==> src/rtl/ucode_sequencer.sv <==
// Microcode sequencer: instruction register, phase counter, fetch/exec/wait/halt control, IRQ injection.
// All outputs registered (1 cycle); WAIT microcommands stall everything until mem_ready.
module ucode_sequencer #(
  parameter int UC_END_BIT   = 27,
  parameter int UC_WAIT_BIT  = 26,
  parameter int UC_LATCH_BIT = 25
) (
  input  logic        clk,
  input  logic        rst_n,
  input  logic [27:0] ucommand,
  input  logic [15:0] mem_rdata,
  input  logic        mem_ready,
  input  logic        halt,
  input  logic        _wait,
  input  logic        ei,
  input  logic        di,
  input  logic        rti,
  input  logic        irq_req,
  input  logic [8:0]  irq_vec,
  output logic [15:0] instruction,
  output logic [2:0]  phase,
  output logic        fetch,
  output logic        exc_triggered,
  output logic        int_en,
  output logic        halted,
  output logic        ucode_err
);

  typedef enum logic [1:0] {S_FETCH, S_EXEC, S_WAITING, S_HALTED} state_t;

  state_t state;
  logic   stall;
  logic   uc_end;
  logic   last_phase;
  logic   int_en_upd;
  logic   unused_ucmd;

  assign stall       = ucommand[UC_WAIT_BIT] & ~mem_ready;
  assign uc_end      = ucommand[UC_END_BIT];
  assign last_phase  = (phase == 3'd7);
  assign unused_ucmd = ^ucommand;

  // rti is applied after di, so only a simultaneous ei+di resolves to disabled
  always_comb begin
    int_en_upd = int_en;
    if (ei)  int_en_upd = 1'b1;
    if (di)  int_en_upd = 1'b0;
    if (rti) int_en_upd = 1'b1;
  end

  always_ff @(posedge clk) begin
    if (!rst_n) begin
      state         <= S_FETCH;
      phase         <= 3'd0;
      fetch         <= 1'b1;
      instruction   <= 16'h0000;
      exc_triggered <= 1'b0;
      int_en        <= 1'b0;
      halted        <= 1'b0;
      ucode_err     <= 1'b0;
    end else begin
      case (state)
        S_FETCH: begin
          if (ucommand[UC_LATCH_BIT] && mem_ready)
            instruction <= mem_rdata;
          if (!stall) begin
            if (uc_end) begin
              phase <= 3'd0;
              state <= S_EXEC;
              fetch <= 1'b0;
            end else if (last_phase) begin
              ucode_err <= 1'b1;
              phase     <= 3'd0;
            end else begin
              phase <= phase + 3'd1;
            end
          end
        end

        S_EXEC: begin
          if (!stall) begin
            if (uc_end) begin
              phase         <= 3'd0;
              exc_triggered <= 1'b0;
              int_en        <= int_en_upd;
              if (halt) begin
                state  <= S_HALTED;
                halted <= 1'b1;
              end else if (_wait) begin
                state <= S_WAITING;
              end else if (irq_req && int_en_upd) begin
                instruction   <= {3'b100, 4'b0000, irq_vec};
                exc_triggered <= 1'b1;
                int_en        <= 1'b0;
              end else begin
                state <= S_FETCH;
                fetch <= 1'b1;
              end
            end else if (last_phase) begin
              // runaway sequence: abandon it, ignore enable strobes, refetch
              ucode_err     <= 1'b1;
              phase         <= 3'd0;
              exc_triggered <= 1'b0;
              state         <= S_FETCH;
              fetch         <= 1'b1;
            end else begin
              phase <= phase + 3'd1;
            end
          end
        end

        S_WAITING: begin
          if (irq_req && int_en) begin
            instruction   <= {3'b100, 4'b0000, irq_vec};
            exc_triggered <= 1'b1;
            int_en        <= 1'b0;
            state         <= S_EXEC;
          end
        end

        S_HALTED: begin
        end
      endcase
    end
  end

endmodule
==> config.mk <==
export PLATFORM = ihp-sg13g2
export DESIGN_NAME = ucode_sequencer
export DESIGN_NICKNAME = d
export VERILOG_FILES = /design/src/rtl/ucode_sequencer.sv
export SDC_FILE = /design/constraint.sdc
export NUM_CORES = 1
export LEC_CHECK = 0
export BUFFER_PORTS_ARGS = -buffer_cell sg13g2_buf_2
export CAP_MARGIN = 0
export CORE_MARGIN = 22
export CORE_UTILIZATION = 45
export DETAILED_ROUTE_END_ITERATION = 12
export GPL_ROUTABILITY_DRIVEN = 0
export PLACE_DENSITY = 0.78
export SLEW_MARGIN = 10
export SYNTH_ARGS = -nofsm -noshare
export SYNTH_HDL_FRONTEND = slang
export SYNTH_SLANG_ARGS = --single-unit
==> constraint.sdc <==
create_clock -name clk -period 2.8 [get_ports clk]
set_input_delay 0.14 -clock clk [delete_from_list [all_inputs] [get_ports clk]]
set_output_delay 0.14 -clock clk [all_outputs]
set_load 0.005 [all_outputs]
==> results by group <==
Cells and area
  • Most common cell after layout, fill and taps aside: buf_2
  • Most frequent cells in the layout: 60 x buf_2, 26 x dfrbpq_1, 26 x tiehi
  • NumNets Final: 324
  • Share of layout cells above drive strength 1: 0.271
  • Synth-to-Final Area Change: 25.7%
  • Ant. Diodes: 0
  • Final design utilization: 0.596
  • Final std cells w/o fill: 262

CTS
  • Postcts setup bufs: 0
  • # resized after CTS: 0
  • Clk slew on worst S/H paths: approximately 0.05 ns
  • Cts-stage hold buffer count: 0
  • Clk sinks: 26
  • CTS tree: done
  • H-tree depth: 2
  • CTS Buffer Depth: 2
  • CTS Buf Count: 5
  • Clock Tree Root: buf_4
  • Skew-Pair Late Insertion Delay: ~0.2 ns

Timing
  • Final hold violations: 0
  • Tcrit/Tclk final: 0.470
  • RSZ-0062 raised after global routing: false
  • Skew final: 0.00675 ns
  • Worst slew pin tran: 0.504 ns
  • Final setup vio count: 0
  • WHS: ~0.10 ns
  • Setup ws final: 1.49 ns
  • Slew Limit Headroom: 0.799
  • Setup TNS: 0 ns
  • Tmin final: roughly 1.3 ns
  • Max-slew violation count: 0
  • Pins over their fanout limit: 0
  • Fmax: between 700 and 800 MHz

Worst hold path
  • Hold path startpoint: mem_rdata[13]
  • Hold crit path type: in -> reg

Place
  • DPL Wire Length: approximately 5 mm
  • Placed Cells: 255
  • Dpl ws: roughly 1.5 ns
  • IO Port Bufs: 60

Critical path
  • Data arrival time of the critical path: 1.39 ns
  • CP max FO: 8
  • RR Startpoint: state[0]
  • CP Capture Type: flop
  • Worst Path Required: 2.88 ns
  • Crit Path Class: reg -> reg
  • Crit path launch type: flop
  • CP startpoint: state[0]

Power
  • VDD IR max: 1.59 mV
  • P_sw: 0.161 mW
  • Cell Int Power: between 0.6 and 0.7 mW
  • Power share of the sequential group: 0.645
  • Combinational share of power: 0.177
  • Switching Fraction: 0.191
  • Leakage power: approximately 170 nW
  • PD cells: around 240 nW/µm²
  • Clock share of power: 0.178

Die
  • Effective utilization at floorplan: 0.474
  • Well tap count: 0
  • Die Area: around 15000 µm²
  • Site row count: 20
  • Die Span Y: about 120 µm
  • Chip width: about 120 µm
  • Total core area: between 5000 and 6000 µm²
  • IO Count: 86

Drt
  • Antenna Nets Post-Route: 0
  • Routed wire length: roughly 6.0 mm
  • Wirelength per Cell: between 20 and 25 µm
  • DR iter-0 viols: between 50 and 60
  • Metal2 WL: 3.42 mm
  • Vias after detailed routing: 1368
  • Vias per cell: approximately 5.2
  • Metal3 Wirelength: between 2 and 3 mm
  • # DRC: 0
  • DR WL Metal4: around 16 µm
  • DR pass1 iterations: 4

Synth
  • Post-Syn Instances: between 150 and 200
  • Synthesis Warnings: 1
  • Synthesized cell area: approximately 2800 µm²
  • Cell variety after synth: 33
  • Synthesized area per cell: around 17 µm²
  • Sequential-to-total area share from yosys stat: 0.449
  • Flops & latches, synth: 26

Outcome
  • Status: complete, no violations

Global routing
  • Largest net degree at the start of global routing: 9
  • Vias in the first global route: 1492
  • GRT Total Usage: 0.0549
  • GR Overflow Total: 0
  • First-pass GRT wire length: around 9.4 mm
  • Antenna violations before repair: 0

Job
  • Maxcap violations: 0
-- sequential cells by signal, indices dropped and copies added (netlist names) --
name	count
exc_triggered	1
phase	3
halted	1
ucode_err	1
int_en	1
state	2
instruction	16
fetch	1
-- power groups by stage --
stage | clock network, mW | logic (mW) | registers, mW
global placement | 0 | 0.148 | 0.551
CTS | 0.155 | 0.150 | 0.544
global route | 0.169 | 0.163 | 0.546
finish | 0.150 | 0.149 | 0.544
floorplan | 0 | 0.109 | 0.550
detailed placement | 0 | 0.149 | 0.551
-- layout make-up --
class	count	area (µm²)
clock buffer	5	72.6
multi-input combinational	125	1360
inverter	9	49.0
timing repair buffer	69	610
fill	344	2420
sequential	26	1270
tie	26	189
clock inverter	2	10.9
-- worst paths after layout --
check	slack (ns)	to	cells after the start
worst max register to register	1.49	instruction[7]	6
worst max-delay path	1.49	instruction[7]	6
worst min register to register	0.29	instruction[15]	2
worst min-delay path	0.10	instruction[13]	3
-- layer usage --
metal,global-route usage,share of wire,vias to the layer above
Metal1,-,-,761
Metal2,0.142,0.57,599
Metal3,0.0848,0.43,8
Metal4,0,0.0027,0
Metal5,0,0,-
-- synthesized netlist by cell type --
master | count | area, µm²
or2_2 | 1 | 10.9
buf_8 | 3 | 70.8
buf_2 | 1 | 9.07
xor2_1 | 1 | 14.5
o21ai_1 | 10 | 90.7
nand4_1 | 1 | 10.9
nor4_1 | 2 | 21.8
tiehi | 1 | 7.26
nand2b_2 | 1 | 14.5
nand3b_1 | 2 | 25.4
or2_1 | 1 | 9.07
a21o_1 | 4 | 50.8
mux2_1 | 19 | 345
dfrbpq_1 | 26 | 1270
nand2_1 | 18 | 131
or3_1 | 1 | 12.7
nor2b_1 | 4 | 36.3
nor3_1 | 5 | 45.4
nand2b_1 | 2 | 18.1
nor2_1 | 6 | 43.5
and4_2 | 1 | 16.3
a21oi_2 | 1 | 14.5
a21oi_1 | 9 | 81.6
buf_4 | 4 | 58.1
and4_1 | 1 | 14.5
inv_1 | 9 | 49.0
nand3_1 | 6 | 54.4
nor2_2 | 1 | 10.9
and2_1 | 20 | 181
a221oi_1 | 3 | 43.5
nor4_2 | 1 | 21.8
a22oi_1 | 4 | 43.4
buf_1 | 1 | 7.26
-- stage by stage --
stage	area, µm²	total power [mW]
global route	3570	0.878
global placement	3480	0.699
detailed placement	3480	0.701
finish	3570	0.843
CTS	3570	0.849
floorplan	3020	0.659
-- cell families (layout without fill, tap and decap cells) --
logic type | Yosys count | after routing | share of synthesized area
AOI/OAI and AO/OA | 31 | 31 | 0.114
xor gates and xnor gates | 1 | 1 | 0.00512
buffers and inverters | 18 | 85 | 0.0684
DFF | 26 | 26 | 0.449
muxes | 19 | 19 | 0.121
other | 1 | 26 | 0.00256
and+or+nand+nor | 74 | 74 | 0.239
-- critical path, stage by stage (launching register included) --
cell and delay (ns):
dfrbpq_1 0.19, buf_1 0.17, nand2b_2 0.12, nor4_2 0.20, a21oi_2 0.13, buf_1 0.21, mux2_1 0.17
Note: power is estimated with default switching activity, not from simulation.
